[src/rtl/cm0ik_rom_arb_if.sv]
// AHB-Lite bundle around the ROM arbiter: two upstream ports (S0, S1) and the ROM-side port (M).
// The slave modport is the arbiter's view; the master modport is the environment's view.
interface cm0ik_rom_arb_if;
  logic        HSELS0;
  logic        HSELS1;
  logic [31:0] HADDRS0;
  logic [31:0] HADDRS1;
  logic [1:0]  HTRANSS0;
  logic [1:0]  HTRANSS1;
  logic        HWRITES0;
  logic        HWRITES1;
  logic        HREADYS0;
  logic        HREADYS1;
  logic [31:0] HRDATAS0;
  logic [31:0] HRDATAS1;
  logic        HREADYOUTS0;
  logic        HREADYOUTS1;
  logic        HRESPS0;
  logic        HRESPS1;

  logic        HSELM;
  logic [31:0] HADDRM;
  logic [1:0]  HTRANSM;
  logic        HREADYM;
  logic [31:0] HRDATAM;
  logic        HREADYOUTM;
  logic        HRESPM;

  modport slave (
    input  HSELS0, HSELS1, HADDRS0, HADDRS1, HTRANSS0, HTRANSS1,
           HWRITES0, HWRITES1, HREADYS0, HREADYS1,
           HRDATAM, HREADYOUTM, HRESPM,
    output HRDATAS0, HRDATAS1, HREADYOUTS0, HREADYOUTS1, HRESPS0, HRESPS1,
           HSELM, HADDRM, HTRANSM, HREADYM
  );

  modport master (
    output HSELS0, HSELS1, HADDRS0, HADDRS1, HTRANSS0, HTRANSS1,
           HWRITES0, HWRITES1, HREADYS0, HREADYS1,
           HRDATAM, HREADYOUTM, HRESPM,
    input  HRDATAS0, HRDATAS1, HREADYOUTS0, HREADYOUTS1, HRESPS0, HRESPS1,
           HSELM, HADDRM, HTRANSM, HREADYM
  );
endinterface

[src/rtl/cm0ik_rom_arb.sv]
// Two-port AHB-Lite arbiter in front of the ROM: losing reads are pended and replayed from a register
// (one extra data cycle per winner ahead), writes are answered locally with a two-cycle ERROR.
module cm0ik_rom_arb #(
  parameter int ADDRWIDTH = 32,
  parameter bit PRIORITY  = 1'b0
) (
  input logic            HCLK,
  input logic            HRESETn,
  cm0ik_rom_arb_if.slave bus
);

  localparam logic [1:0] TRANS_IDLE   = 2'b00;
  localparam logic [1:0] TRANS_NONSEQ = 2'b10;

  typedef enum logic [1:0] {OWN_NONE, OWN_S0, OWN_S1} own_t;
  typedef enum logic [1:0] {ERR_IDLE, ERR_1, ERR_2} err_t;

  own_t                 dp_own, dp_own_nxt;
  err_t                 err0, err1, err0_nxt, err1_nxt;
  logic                 pend0, pend1, pend0_nxt, pend1_nxt;
  logic [ADDRWIDTH-1:0] pend_addr0, pend_addr1, pend_addr0_nxt, pend_addr1_nxt;
  logic                 last_grant, last_grant_nxt;
  logic [31:0]          haddr_q, haddr_nxt;

  logic                 req0, req1, rd0, rd1, wr0, wr1, eff0, eff1;
  logic                 grant, issue;
  logic [ADDRWIDTH-1:0] addr_sel;
  logic [31:0]          addr_ext;
  logic                 unused_bits;

  assign req0 = bus.HSELS0 & bus.HTRANSS0[1] & bus.HREADYS0;
  assign req1 = bus.HSELS1 & bus.HTRANSS1[1] & bus.HREADYS1;
  assign rd0  = req0 & ~bus.HWRITES0;
  assign rd1  = req1 & ~bus.HWRITES1;
  assign wr0  = req0 & bus.HWRITES0;
  assign wr1  = req1 & bus.HWRITES1;
  assign eff0 = pend0 | rd0;
  assign eff1 = pend1 | rd1;

  assign unused_bits = ^{bus.HTRANSS0[0], bus.HTRANSS1[0], bus.HADDRS0, bus.HADDRS1};

  // grant: 0 = S0, 1 = S1; round-robin picks the port that did not win last
  always_comb begin
    grant = eff1;
    if (eff0 && eff1) begin
      grant = PRIORITY ? 1'b0 : ~last_grant;
    end
  end

  // Reset is folded in so nothing reaches the ROM while the arbiter is held in reset
  assign issue = HRESETn & bus.HREADYOUTM & (eff0 | eff1);

  always_comb begin
    if (grant) begin
      addr_sel = pend1 ? pend_addr1 : bus.HADDRS1[ADDRWIDTH-1:0];
    end else begin
      addr_sel = pend0 ? pend_addr0 : bus.HADDRS0[ADDRWIDTH-1:0];
    end
    addr_ext                  = '0;
    addr_ext[ADDRWIDTH-1:0]   = addr_sel;
  end

  always_ff @(posedge HCLK or negedge HRESETn) begin
    if (!HRESETn) begin
      dp_own     <= OWN_NONE;
      err0       <= ERR_IDLE;
      err1       <= ERR_IDLE;
      pend0      <= 1'b0;
      pend1      <= 1'b0;
      pend_addr0 <= '0;
      pend_addr1 <= '0;
      last_grant <= 1'b1;
      haddr_q    <= '0;
    end else begin
      dp_own     <= dp_own_nxt;
      err0       <= err0_nxt;
      err1       <= err1_nxt;
      pend0      <= pend0_nxt;
      pend1      <= pend1_nxt;
      pend_addr0 <= pend_addr0_nxt;
      pend_addr1 <= pend_addr1_nxt;
      last_grant <= last_grant_nxt;
      haddr_q    <= haddr_nxt;
    end
  end

  always_comb begin
    pend0_nxt      = pend0;
    pend1_nxt      = pend1;
    pend_addr0_nxt = pend_addr0;
    pend_addr1_nxt = pend_addr1;
    dp_own_nxt     = dp_own;
    last_grant_nxt = last_grant;
    haddr_nxt      = haddr_q;

    if (issue && !grant) begin
      pend0_nxt = 1'b0;
    end else if (rd0 && !pend0) begin
      pend0_nxt      = 1'b1;
      pend_addr0_nxt = bus.HADDRS0[ADDRWIDTH-1:0];
    end

    if (issue && grant) begin
      pend1_nxt = 1'b0;
    end else if (rd1 && !pend1) begin
      pend1_nxt      = 1'b1;
      pend_addr1_nxt = bus.HADDRS1[ADDRWIDTH-1:0];
    end

    if (bus.HREADYOUTM) begin
      dp_own_nxt = issue ? (grant ? OWN_S1 : OWN_S0) : OWN_NONE;
    end

    if (issue) begin
      last_grant_nxt = grant;
      haddr_nxt      = addr_ext;
    end

    // A new write may land in ERR_2 because the port is ready again there
    case (err0)
      ERR_1:   err0_nxt = ERR_2;
      default: err0_nxt = wr0 ? ERR_1 : ERR_IDLE;
    endcase
    case (err1)
      ERR_1:   err1_nxt = ERR_2;
      default: err1_nxt = wr1 ? ERR_1 : ERR_IDLE;
    endcase
  end

  always_comb begin
    bus.HRDATAS0 = bus.HRDATAM;
    bus.HRDATAS1 = bus.HRDATAM;
    bus.HSELM    = issue;
    bus.HTRANSM  = issue ? TRANS_NONSEQ : TRANS_IDLE;
    bus.HADDRM   = issue ? addr_ext : haddr_q;
    bus.HREADYM  = bus.HREADYOUTM;

    if (dp_own == OWN_S0) begin
      bus.HREADYOUTS0 = bus.HREADYOUTM;
      bus.HRESPS0     = bus.HRESPM;
    end else if (pend0 || err0 == ERR_1) begin
      bus.HREADYOUTS0 = 1'b0;
      bus.HRESPS0     = (err0 == ERR_1);
    end else begin
      bus.HREADYOUTS0 = 1'b1;
      bus.HRESPS0     = (err0 == ERR_2);
    end

    if (dp_own == OWN_S1) begin
      bus.HREADYOUTS1 = bus.HREADYOUTM;
      bus.HRESPS1     = bus.HRESPM;
    end else if (pend1 || err1 == ERR_1) begin
      bus.HREADYOUTS1 = 1'b0;
      bus.HRESPS1     = (err1 == ERR_1);
    end else begin
      bus.HREADYOUTS1 = 1'b1;
      bus.HRESPS1     = (err1 == ERR_2);
    end
  end

endmodule
[src/flat_wrapper.sv]
// flat-port wrapper written by rule: the top's interface ports become plain ports
module cm0ik_rom_arb_flat 
#(
  parameter int ADDRWIDTH = 32,
  parameter bit PRIORITY  = 1'b0
)
  (HCLK, HRESETn, bus_HSELS0, bus_HSELS1, bus_HADDRS0, bus_HADDRS1, bus_HTRANSS0, bus_HTRANSS1, bus_HWRITES0, bus_HWRITES1, bus_HREADYS0, bus_HREADYS1, bus_HRDATAM, bus_HREADYOUTM, bus_HRESPM, bus_HRDATAS0, bus_HRDATAS1, bus_HREADYOUTS0, bus_HREADYOUTS1, bus_HRESPS0, bus_HRESPS1, bus_HSELM, bus_HADDRM, bus_HTRANSM, bus_HREADYM);
  cm0ik_rom_arb_if bus_i ();
  input logic HCLK;
  input logic HRESETn;
  input wire logic [$bits(bus_i.HSELS0)-1:0] bus_HSELS0;
  input wire logic [$bits(bus_i.HSELS1)-1:0] bus_HSELS1;
  input wire logic [$bits(bus_i.HADDRS0)-1:0] bus_HADDRS0;
  input wire logic [$bits(bus_i.HADDRS1)-1:0] bus_HADDRS1;
  input wire logic [$bits(bus_i.HTRANSS0)-1:0] bus_HTRANSS0;
  input wire logic [$bits(bus_i.HTRANSS1)-1:0] bus_HTRANSS1;
  input wire logic [$bits(bus_i.HWRITES0)-1:0] bus_HWRITES0;
  input wire logic [$bits(bus_i.HWRITES1)-1:0] bus_HWRITES1;
  input wire logic [$bits(bus_i.HREADYS0)-1:0] bus_HREADYS0;
  input wire logic [$bits(bus_i.HREADYS1)-1:0] bus_HREADYS1;
  input wire logic [$bits(bus_i.HRDATAM)-1:0] bus_HRDATAM;
  input wire logic [$bits(bus_i.HREADYOUTM)-1:0] bus_HREADYOUTM;
  input wire logic [$bits(bus_i.HRESPM)-1:0] bus_HRESPM;
  output wire logic [$bits(bus_i.HRDATAS0)-1:0] bus_HRDATAS0;
  output wire logic [$bits(bus_i.HRDATAS1)-1:0] bus_HRDATAS1;
  output wire logic [$bits(bus_i.HREADYOUTS0)-1:0] bus_HREADYOUTS0;
  output wire logic [$bits(bus_i.HREADYOUTS1)-1:0] bus_HREADYOUTS1;
  output wire logic [$bits(bus_i.HRESPS0)-1:0] bus_HRESPS0;
  output wire logic [$bits(bus_i.HRESPS1)-1:0] bus_HRESPS1;
  output wire logic [$bits(bus_i.HSELM)-1:0] bus_HSELM;
  output wire logic [$bits(bus_i.HADDRM)-1:0] bus_HADDRM;
  output wire logic [$bits(bus_i.HTRANSM)-1:0] bus_HTRANSM;
  output wire logic [$bits(bus_i.HREADYM)-1:0] bus_HREADYM;
  assign bus_i.HSELS0 = bus_HSELS0;
  assign bus_i.HSELS1 = bus_HSELS1;
  assign bus_i.HADDRS0 = bus_HADDRS0;
  assign bus_i.HADDRS1 = bus_HADDRS1;
  assign bus_i.HTRANSS0 = bus_HTRANSS0;
  assign bus_i.HTRANSS1 = bus_HTRANSS1;
  assign bus_i.HWRITES0 = bus_HWRITES0;
  assign bus_i.HWRITES1 = bus_HWRITES1;
  assign bus_i.HREADYS0 = bus_HREADYS0;
  assign bus_i.HREADYS1 = bus_HREADYS1;
  assign bus_i.HRDATAM = bus_HRDATAM;
  assign bus_i.HREADYOUTM = bus_HREADYOUTM;
  assign bus_i.HRESPM = bus_HRESPM;
  assign bus_HRDATAS0 = bus_i.HRDATAS0;
  assign bus_HRDATAS1 = bus_i.HRDATAS1;
  assign bus_HREADYOUTS0 = bus_i.HREADYOUTS0;
  assign bus_HREADYOUTS1 = bus_i.HREADYOUTS1;
  assign bus_HRESPS0 = bus_i.HRESPS0;
  assign bus_HRESPS1 = bus_i.HRESPS1;
  assign bus_HSELM = bus_i.HSELM;
  assign bus_HADDRM = bus_i.HADDRM;
  assign bus_HTRANSM = bus_i.HTRANSM;
  assign bus_HREADYM = bus_i.HREADYM;
  cm0ik_rom_arb #(.ADDRWIDTH(ADDRWIDTH), .PRIORITY(PRIORITY)) u_core (.HCLK(HCLK), .HRESETn(HRESETn), .bus(bus_i));
endmodule
[config.mk]
export PLATFORM = asap7
export DESIGN_NAME = cm0ik_rom_arb_flat
export DESIGN_NICKNAME = d
export VERILOG_FILES = /design/src/rtl/cm0ik_rom_arb_if.sv /design/src/rtl/cm0ik_rom_arb.sv /design/src/flat_wrapper.sv
export SDC_FILE = /design/constraint.sdc
export NUM_CORES = 1
export LEC_CHECK = 0
export BUFFER_PORTS_ARGS = -buffer_cell BUFx2_ASAP7_75t_R
export CAP_MARGIN = 20
export CORE_MARGIN = 1
export CORE_UTILIZATION = 40
export CORNER = TC
export CTS_BUF_LIST = BUFx4_ASAP7_75t_R
export CTS_CLUSTER_SIZE = 24
export DETAILED_ROUTE_END_ITERATION = 8
export PLACE_DENSITY_LB_ADDON = 0.2
export SETUP_SLACK_MARGIN = 40.0
export SLEW_MARGIN = 10
export SYNTH_ARGS = -nofsm -noshare
export SYNTH_HDL_FRONTEND = slang
export SYNTH_SLANG_ARGS = --single-unit
[constraint.sdc]
# times in ps, capacitances in fF
create_clock -name HCLK -period 335 [get_ports HCLK]
set_clock_uncertainty 20 [all_clocks]
set_input_delay 33.5 -clock HCLK [delete_from_list [all_inputs] [get_ports HCLK]]
set_output_delay 33.5 -clock HCLK [all_outputs]
set_load 2 [all_outputs]
==> results of run 1 <==
power by group through the flow:
stage / Combinational [mW] / Clock [mW] / Sequential (mW)
after floorplan: 0.727 / 0 / 0.752
after global placement: 0.850 / 0 / 0.761
after detailed placement: 0.857 / 0 / 0.767
after CTS: 1.01 / 0.187 / 0.752
after global routing: 1.11 / 0.197 / 0.781
final: 1.07 / 0.183 / 0.771
critical path, stage by stage (launching register included):
cell,delay [ps]
DFFASRHQNx1,65
BUFx3,27
OAI21x1,17
OA211x2,44
BUFx6f,26
AO22x1,31
AO21x2,27
BUFx2,23
synthesized netlist by cell type, types with 7 or more instances:
master       number
AO21x2           27
AO22x1           32
OA21x2           36
AO21x1          107
INVx1            45
NAND2x1          34
BUFx6f            7
NOR2x1           67
BUFx2            91
DFFASRHQNx1     105
BUFx3            10
AOI21x1          34
kinds of logic (layout without fill, tap and decap cells):
family	Yosys count	after routing
simple gates	115	116
other cells	2	106
buf+inv	153	415
flops	105	105
compound gates	241	241
timing repair:
action,in CTS,in global routing
gates cloned,2,8
pin swaps,0,14
resized for setup,32,61
setup buffers,4,9
setup endpoints to repair,66,86
hold endpoints to repair,97,30
hold buffers,174,30
layout make-up:
cell class                 instances  area [um2]
tie                              106        4.64
clock buffer                      12        1.22
fill                            1128        91.3
sequential                       105        39.8
tap                              106        3.09
multi-input combinational        357        37.0
clock inverter                     2       0.117
timing repair buffer             356        29.5
inverter                          45        2.01
through the flow:
stage	util, %	hold WS (ps)	total power [mW]	instances
2_1_floorplan	-	-13.2	1.48	720
3_3_place_gp	45.4	15.3	1.61	848
3_5_place_dp	45.4	15.8	1.62	848
4_1_cts	52.8	-1.36	1.94	1042
5_1_grt	56.3	0.126	2.09	1089
6_report	56.3	3.49	2.02	1089
metal layers:
metal | share of wire, % | routed length [um]
M7 | 0 | 0
M6 | 0.18 | 4
M5 | 4.4 | 97
M4 | 9.2 | 205
M3 | 49 | 1080
M2 | 37 | 829
final timing paths:
| path | from | end | depth (start not counted) |
|---|---|---|---|
| worst max-delay path | u_core.pend1$_DFFE_PN0P_ | bus_HADDRM[15] | 7 |
| worst min-delay path | bus_HWRITES0 | u_core.pend0$_DFFE_PN0P_ | 5 |
| worst max register to register | u_core.pend1$_DFFE_PN0P_ | u_core.pend_addr1[20]$_DFFE_PN0P_ | 9 |
| worst min register to register | u_core.err1[0]$_DFF_PN0_ | u_core.err1[1]$_DFF_PN0_ | 1 |
| max in group asynchronous | HRESETn | u_core.pend_addr1[23]$_DFFE_PN0P_ | 6 |
| min in group asynchronous | HRESETn | u_core.pend1$_DFFE_PN0P_ | 5 |
registers in the layout (all words and copies together) (netlist names), 2 cells and up:
| signal | count |
|---|---|
| u_core.dp_own | 2 |
| u_core.err0 | 2 |
| u_core.err1 | 2 |
| u_core.haddr_q | 32 |
| u_core.pend_addr0 | 32 |
| u_core.pend_addr1 | 32 |
==> key figures, run 1 <==
Logic synthesis
  • Netlist cell types: 26
  • Syn Inst Count: 616
  • Main combinational cell family by area after synthesis: compound AO/OA/AOI/OAI gates
  • Adder-Cell Fraction of Synth Area: 0%
  • Xor/xnor share of the synthesized area: 0%
  • Register bit total from synthesis: 105
  • Post-synthesis sequential area ratio: 46.6%
  • Synth Cell Area: 85.4 um2
  • Top cell type's share of synthesized area: 46.6%
  • YS warnings: 1
  • Compound-Gate Fraction of Synth Area: 28.8%
  • Ranking of synthesized cells by area: DFFASRHQNx1 47%, AO21x1 11%, BUFx2 7.8%
  • Syn Area/Cell: 0.139 um2
  • Asr flop ratio synth: 100%
  • Synth area leader: DFFASRHQNx1
  • Main synth FF type: DFFASRHQNx1
  • Simple-gate share of the synthesized area: 12.2%

Layout
  • Commonest cells after routing, fill and taps aside: 306 x BUFx2, 106 x AO21x1, 105 x DFFASRHQNx1, 105 x TIEHIx1, 67 x NOR2x1
  • # diodes: 0
  • Finished Cell Area: 117 um2
  • Nets@finish: 1090
  • Most common cell after layout, fill and taps aside: BUFx2
  • Share of layout cells above drive strength 1: 48.3%
  • Area Overhead vs Synth: 37.4%

Setup path
  • Crit Path Class: reg2out
  • Crit-path max FO: 18
  • Worst Path Arrival: 331 ps
  • Crit path capture type: primary output
  • FF-to-FF setup slack: 9 ps
  • Critical path required time: 282 ps
  • Startpoint Class: flip-flop

STA
  • Final Worst Setup Slack: -49.9 ps
  • Final setup vio count: 34
  • Worst-margin pin slew: 239 ps
  • Headroom to the max-slew limit: 25.3%
  • Max Fclk: 2600 MHz
  • Tcrit/Tclk final: 115%
  • Final Hold Viols: 0
  • Slew Limit Fails: 0
  • Crit path time final: 385 ps
  • Unrepaired setup endpoints after global routing: yes
  • Setup TNS: -1551 ps

Pwr
  • Sw Share: 36.5%
  • Net Switching: 0.737 mW
  • Comb power frac: 52.8%
  • Design internal power: 1.28 mW
  • Worst VDD drop: 3.83 mV
  • Clock Power Share: 9.1%
  • Leakage: 86.7 nW
  • Sequential cell fraction of total power: 38.2%
  • Pwr dens: 17200 mW/mm2

Global route
  • Vias in the first global route: 6732
  • Largest net degree at the start of global routing: 61
  • Gr ovfl total: 0
  • First-pass GRT wire length: 3260 um
  • Most Crowded Layer GR: M2
  • Total track usage: 8.98%
  • GRT M4 Usage: 2.35%
  • M2 Use GR: 20.4%
  • Grt M3 use: 17.9%

Route
  • Post-Route WL: 2220 um
  • Drt drc: 0
  • Drt pass-1 iters: 2
  • Routed length per instance: 2.04 um
  • Starting DRT DRC Count: 199
  • Number of nets still failing antenna checks after routing: 0
  • Via density: 6.60
  • Vias after detailed routing: 7187

Flow run
  • Max-cap violations: 0

Floorplanning
  • Die Y: 16.6 um
  • FP Rows: 53
  • Starting Density: 40.9%
  • Die W: 16.6 um
  • CORE AREA: 209 um2
  • IO Pins: 214
  • Area of the die: 276 um2

Outcome
  • Violated checks: setup timing
  • Status: finished with violations

Clocking
  • Number of clock sinks: 105
  • Root buffer selected by CTS: BUFx4
  • Clock slew at reported path FFs: 28 ps
  • Max Root-Sink Buffers: 2
  • Clk Latency, worst-skew pair: 66 ps
  • H-tree depth: 3
  • CTS tree: done
  • Cts bufs inserted: 9

Placed design
  • HPWL Detailed: 1270 um
  • Post-place setup slack: 6.94 ps
  • I/O Buffers: 114
  • Final Wtd Congestion: 0.546
  • Placed inst area: 94.6 um2

Worst hold path
  • Hold Path Class: in2reg
No activity file was read; power rests on OpenSTA's default activity.
==> run 2, diff against run 1 <==
- RECOVER_POWER: unset -> 100
- TNS_END_PERCENT: unset -> 50
==> run 2 against run 1 <==
Net effect: the run still ends with setup timing unresolved; register-to-register slack worse by 35 ps; clock-buffer cell count unchanged; power down 3.5%; flip-flop and latch count unchanged; design area down 2.4%; via count down 4.5%; worst hold slack worse by 0.37 ps; clock power about the same; die area unchanged; sequential power up 0.5%; sequential share of layout area up 0.82 points; first-iteration DRC count down 19%; critical endpoint is now bus_HADDRM[20]; largest power group unchanged; highest routed layer unchanged.
==> key figures, run 2 (synthesis results as in run 1) <==
Outcome
  • Status: finished with violations (unchanged)
  • Violated checks: setup timing (unchanged)

Route
  • Starting DRT DRC Count: 162 (was 199)
  • Drt pass-1 iters: 3 (was 2)
  • Vias after detailed routing: 6862 (was 7187)
  • Post-Route WL: 2040 um (was 2220 um)
  • Routed length per instance: 1.90 um (was 2.04 um)
  • Via density: 6.40 (was 6.60)
  • Drt drc: 0 (unchanged)
  • Number of nets still failing antenna checks after routing: 0 (unchanged)

Layout
  • Area taken by multi-input logic gates: 37.0 um2 (about the same)
  • Register Area: 39.8 um2 (unchanged)
  • Final Util: 54.9% (was 56.3%)
  • Layout Cells excl Fill: 1073 (was 1089)
  • Commonest cells after routing, fill and taps aside: 307 x BUFx2, 106 x AO21x1, 105 x DFFASRHQNx1, 105 x TIEHIx1, 67 x NOR2x1 (was 306 x BUFx2, 106 x AO21x1, 105 x DFFASRHQNx1, 105 x TIEHIx1, 67 x NOR2x1)
  • Share of layout cells above drive strength 1: 47.8% (was 48.3%)
  • Most common cell after layout, fill and taps aside: BUFx2 (unchanged)
  • Nets@finish: 1074 (was 1090)
  • # diodes: 0 (unchanged)
  • Area Overhead vs Synth: 34.2% (was 37.4%)
  • Layout fillers: 1125 (was 1128)
  • Regs by FF count: u_core.haddr_q: 32 flops, u_core.pend_addr0: 32 flops, u_core.pend_addr1: 32 flops (unchanged)

Placed design
  • HPWL Detailed: 1270 um (unchanged)
  • Final Wtd Congestion: 0.546 (unchanged)
  • I/O Buffers: 114 (unchanged)
  • Dpl cells: 848 (unchanged)

Clocking
  • Clock slew at reported path FFs: 28 ps (about the same)
  • Clk Latency, worst-skew pair: 66 ps (about the same)
  • Root buffer selected by CTS: BUFx4 (unchanged)
  • Cts bufs inserted: 9 (unchanged)
  • Max Root-Sink Buffers: 2 (unchanged)
  • CTS tree: done (unchanged)
  • H-tree depth: 3 (unchanged)
  • Number of clock sinks: 105 (unchanged)

STA
  • Max Fclk: 2610 MHz (was 2600 MHz)
  • Setup TNS: -1727 ps (was -1551 ps)
  • Unrepaired setup endpoints after global routing: yes (unchanged)
  • Slew Limit Fails: 0 (unchanged)
  • Final Worst Setup Slack: -48.8 ps (was -49.9 ps)
  • Final Hold Viols: 0 (unchanged)
  • Crit path time final: 384 ps (was 385 ps)
  • Headroom to the max-slew limit: 11.4% (was 25.3%)
  • Worst-margin pin slew: 284 ps (was 239 ps)
  • Tcrit/Tclk final: 115% (about the same)
  • Final setup vio count: 47 (was 34)

Setup path
  • Worst path bufs/invs: 3 (unchanged)
  • Startpoint Class: flip-flop (unchanged)
  • Crit path cell chain: BUFx3 > OAI21x1 > OA211x2 > BUFx6f > AO22x1 > AO21x2 > BUFx2 (unchanged)
  • Crit Path Class: reg2out (unchanged)
  • CP max-delay cell: DFFASRHQNx1 (unchanged)
  • Slowest stage delay, CP: 67 ps (was 65 ps)
  • Crit path capture type: primary output (unchanged)
  • Critical path required time: 282 ps (about the same)
  • Crit-path max FO: 18 (unchanged)
  • Worst Path Arrival: 330 ps (was 331 ps)
  • Top delay family on crit path: compound AO/OA/AOI/OAI gates (unchanged)

Floorplanning
  • IO Pins: 214 (unchanged)
  • FP Rows: 53 (unchanged)
  • Die W: 16.6 um (unchanged)
  • Area of the die: 276 um2 (unchanged)
  • CORE AREA: 209 um2 (unchanged)
  • Starting Density: 40.9% (unchanged)
  • Die Y: 16.6 um (unchanged)

Flow run
  • Max-cap violations: 0 (unchanged)

Global route
  • Gr ovfl total: 0 (unchanged)
  • First-pass GRT wire length: 3180 um (was 3260 um)
  • Largest net degree at the start of global routing: 67 (was 61)
  • Total track usage: 8.73% (was 8.98%)
  • Vias in the first global route: 6622 (was 6732)

Pwr
  • Worst VDD drop: 4.51 mV (was 3.83 mV)
  • Total power draw: 1.95 mW (was 2.02 mW)
  • Leakage: 80.0 nW (was 86.7 nW)
  • Pwr dens: 17000 mW/mm2 (was 17200 mW/mm2)

Worst hold path
  • Hold Path Class: in2reg (unchanged)
[run 2: cell types whose count changed in the layout (fill, tap and decap cells not counted), sizes merged]
| cell | previous run | this run |
|---|---|---|
| BUF | 368 | 353 |
| AND2 | 3 | 2 |
[run 2: layout make-up]
type | count | area share, %
sequential | 105 | 34.7
tie | 106 | 4.05
multi-input combinational | 356 | 32.3
inverter | 45 | 1.76
timing repair buffer | 341 | 23.3
clock buffer | 12 | 1.07
tap | 106 | 2.70
clock inverter | 2 | 0.102
[run 2: worst min-delay path, stage by stage]
cell and delay [ps]:
BUFx2 15, INVx1 10, AOI21x1 18, BUFx3 20
NOR2x1 10
[run 2: repair_timing]
item | 4_1_cts | 5_1_grt
hold endpoints to repair | 97 | 30
gates resized for setup | 22 | 56
pin swaps | 1 | 30
hold buffers | 174 | 30
cloned | 0 | 2
setup endpoints to repair | 66 | 78
setup buffers | 3 | 2
[run 2: worst paths after layout]
kind	startpoint	to	slack, ps	depth (start not counted)
setup / recovery	u_core.pend1$_DFFE_PN0P_	bus_HADDRM[20]	-49	7
hold / removal	bus_HWRITES0	u_core.pend0$_DFFE_PN0P_	3	5
setup reg to reg	u_core.pend1$_DFFE_PN0P_	u_core.pend_addr1[15]$_DFFE_PN0P_	-26	8
hold reg to reg	u_core.err1[0]$_DFF_PN0_	u_core.err1[1]$_DFF_PN0_	43	1
max in group asynchronous	HRESETn	u_core.pend_addr1[5]$_DFFE_PN0P_	34	6
min in group asynchronous	HRESETn	u_core.pend_addr0[28]$_DFFE_PN0P_	20	5
[run 2: metal layers]
metal	GRT usage [%]	wire (um)	up-vias	part of all wire (%)
M7	0	0	-	0
M6	0.293	4	0	0.20
M5	3.18	97	30	4.8
M4	2.41	176	151	8.6
M3	17.2	968	387	48
M2	19.9	788	3720	39
M1	-	-	2574	-
[run 2: through the flow]
step | worst slack [ps] | cell area, um2 | hold slack [ps]
global route | -61.9 | 115 | 0.132
global placement | 10.3 | 94.6 | 15.3
detailed placement | 6.94 | 94.6 | 15.8
floorplan | 50.0 | 90.0 | -13.2
finish | -48.8 | 115 | 3.12
CTS | -49.8 | 109 | -1.24
[run 2: where the power goes]
part / internal, mW / switching, mW / total [mW]
Sequential: 0.624 / 0.152 / 0.775
Combinational: 0.541 / 0.450 / 0.990
Clock: 0.0661 / 0.117 / 0.183
==> run 3, diff against run 2 <==
- CORE_UTILIZATION: 40 -> 50
- CTS_BUF_LIST: BUFx4_ASAP7_75t_R -> unset
==> run 3 against run 2 <==
Net effect: the run ends with slew limit, setup timing unresolved; critical path type unchanged; combinational power is 8% higher; design area up 3.5%; sequential power grew 0.6%.
==> key figures, run 3 (synthesis results as in run 1) <==
Clocking
  • Cts bufs inserted: 9 (unchanged)
  • Clock slew at reported path FFs: 30 ps (was 28 ps)
  • Clk Latency, worst-skew pair: 67 ps (was 66 ps)
  • Max Root-Sink Buffers: 2 (unchanged)
  • H-tree depth: 3 (unchanged)
  • Root buffer selected by CTS: BUFx4 (unchanged)
  • Number of clock sinks: 105 (unchanged)
  • CTS tree: done (unchanged)

STA
  • Crit path time final: 391 ps (was 384 ps)
  • Final Hold Viols: 0 (unchanged)
  • Worst-margin pin slew: 384 ps (was 284 ps)
  • Final Worst Setup Slack: -55.7 ps (was -48.8 ps)
  • Worst Hold Slack: 5.03 ps (was 3.12 ps)
  • Unrepaired setup endpoints after global routing: yes (unchanged)
  • Headroom to the max-slew limit: -19.9% (was 11.4%)
  • Max Fclk: 2560 MHz (was 2610 MHz)
  • Tcrit/Tclk final: 117% (was 115%)
  • Final setup vio count: 34 (was 47)
  • Setup TNS: -1727 ps (about the same)
  • Slew Limit Fails: 81 (was 0)

Floorplanning
  • Area of the die: 227 um2 (was 276 um2)
  • Die W: 15.1 um (was 16.6 um)
  • Die Y: 15.1 um (was 16.6 um)
  • Starting Density: 50.6% (was 40.9%)
  • FP Rows: 48 (was 53)
  • CORE AREA: 169 um2 (was 209 um2)
  • IO Pins: 214 (unchanged)

Pwr
  • Pwr dens: 17300 mW/mm2 (was 17000 mW/mm2)
  • Leakage: 89.8 nW (was 80.0 nW)
  • Total power draw: 2.05 mW (was 1.95 mW)
  • Worst VDD drop: 5.62 mV (was 4.51 mV)

Global route
  • Gr ovfl total: 0 (unchanged)
  • First-pass GRT wire length: 3220 um (was 3180 um)
  • Largest net degree at the start of global routing: 81 (was 67)
  • Total track usage: 10.9% (was 8.73%)
  • Vias in the first global route: 6778 (was 6622)

Route
  • Number of nets still failing antenna checks after routing: 0 (unchanged)
  • Drt pass-1 iters: 4 (was 3)
  • Via density: 6.62 (was 6.40)
  • Post-Route WL: 2120 um (was 2040 um)
  • Top layer in use: M6 (unchanged)
  • Drt drc: 0 (unchanged)
  • M4 WL post-DR: 265 um (was 176 um)
  • M3 wire length: 1090 um (was 968 um)
  • Routed length per instance: 1.96 um (was 1.90 um)
  • Vias after detailed routing: 7152 (was 6862)
  • Starting DRT DRC Count: 98 (was 162)
  • Wire length on M2: 687 um (was 788 um)

Layout
  • Commonest cells after routing, fill and taps aside: 284 x BUFx2, 105 x AO21x1, 105 x DFFASRHQNx1, 105 x TIEHIx1, 67 x NOR2x1 (was 307 x BUFx2, 106 x AO21x1, 105 x DFFASRHQNx1, 105 x TIEHIx1, 67 x NOR2x1)
  • Nets@finish: 1089 (was 1074)
  • Layout fillers: 793 (was 1125)
  • Area taken by multi-input logic gates: 37.2 um2 (was 37.0 um2)
  • Share of layout cells above drive strength 1: 50.3% (was 47.8%)
  • # diodes: 0 (unchanged)
  • Area Overhead vs Synth: 38.9% (was 34.2%)
  • Register Area: 39.8 um2 (unchanged)
  • Regs by FF count: u_core.haddr_q: 32 flops, u_core.pend_addr0: 32 flops, u_core.pend_addr1: 32 flops (unchanged)
  • Most common cell after layout, fill and taps aside: BUFx2 (unchanged)

Placed design
  • Post-place setup slack: 14.3 ps (was 6.94 ps)
  • I/O Buffers: 114 (unchanged)
  • HPWL Detailed: 1210 um (was 1270 um)
  • Final Wtd Congestion: 0.556 (was 0.546)

Setup path
  • Crit Path Class: reg2out (unchanged)
  • Startpoint Class: flip-flop (unchanged)
  • Worst Path Arrival: 337 ps (was 330 ps)
  • Critical path required time: 282 ps (about the same)
  • Crit path capture type: primary output (unchanged)
  • Crit-path max FO: 38 (was 18)

Flow run
  • Max-cap violations: 0 (unchanged)

Worst hold path
  • Hold Path Class: in2reg (unchanged)

Outcome
  • Violated checks: slew limit, setup timing (was setup timing)
  • Status: finished with violations (unchanged)
-- run 3: cell types whose count changed in the layout (fill, tap and decap cells not counted), sizes merged --
| cell | previous run | this run |
|---|---|---|
| BUF | 353 | 368 |
| INV | 47 | 49 |
-- run 3: final cells by class --
type / count / area share (%)
timing repair buffer: 356 / 25.7
multi-input combinational: 356 / 31.4
tap: 96 / 2.36
tie: 106 / 3.91
inverter: 45 / 1.75
clock inverter: 4 / 0.258
sequential: 105 / 33.6
clock buffer: 12 / 1.16
-- run 3: where the power goes --
part	switching [mW]	internal, mW
logic	0.471	0.601
clock network	0.123	0.0792
registers	0.156	0.624
total	0.750	1.30
-- run 3: routing by layer --
layer  vias up  GRT usage (%)
M5          28           2.64
M7           -              0
M1        2606              -
M4         147           3.95
M3         543           23.0
M6           0          0.309
M2        3828           23.3
-- run 3: repair_timing --
item | CTS | global route
gates resized for setup | 88 | 67
cloned | 1 | 3
endpoints found under the hold margin | 176 | 29
hold buffers | 175 | 29
endpoints found under the setup margin | 68 | 76
pin swaps | 9 | 39
setup buffers | 14 | 4
-- run 3: metrics by stage --
step / util (%) / instances / area (um2)
after floorplan: - / 720 / 90.0
after CTS: 67.0 / 1044 / 113
after global placement: 56.0 / 838 / 94.5
after global routing: 70.3 / 1080 / 119
after detailed placement: 56.0 / 838 / 94.5
final: 70.3 / 1080 / 119
-- run 3: worst paths after layout --
check,start,to,slack [ps],cells past startpoint
worst max-delay path,u_core.pend1$_DFFE_PN0P_,bus_HADDRM[8],-56,6
worst min-delay path,bus_HADDRS0[11],u_core.pend_addr0[11]$_DFFE_PN0P_,5,4
worst max register to register,u_core.pend1$_DFFE_PN0P_,u_core.pend_addr1[4]$_DFFE_PN0P_,11,7
worst min register to register,u_core.err1[0]$_DFF_PN0_,u_core.err1[1]$_DFF_PN0_,44,1
max in group asynchronous,HRESETn,u_core.haddr_q[27]$_DFF_PN0_,130,4
min in group asynchronous,HRESETn,u_core.last_grant$_DFFE_PN1P_,14,5
-- run 3: worst max-delay path, stage by stage, from the launching register on --
cell and delay [ps]:
DFFASRHQNx1 82, BUFx6f 40, NOR2x1 26, AO21x1 27, AO22x2 27, AO21x2 28
BUFx6f 18
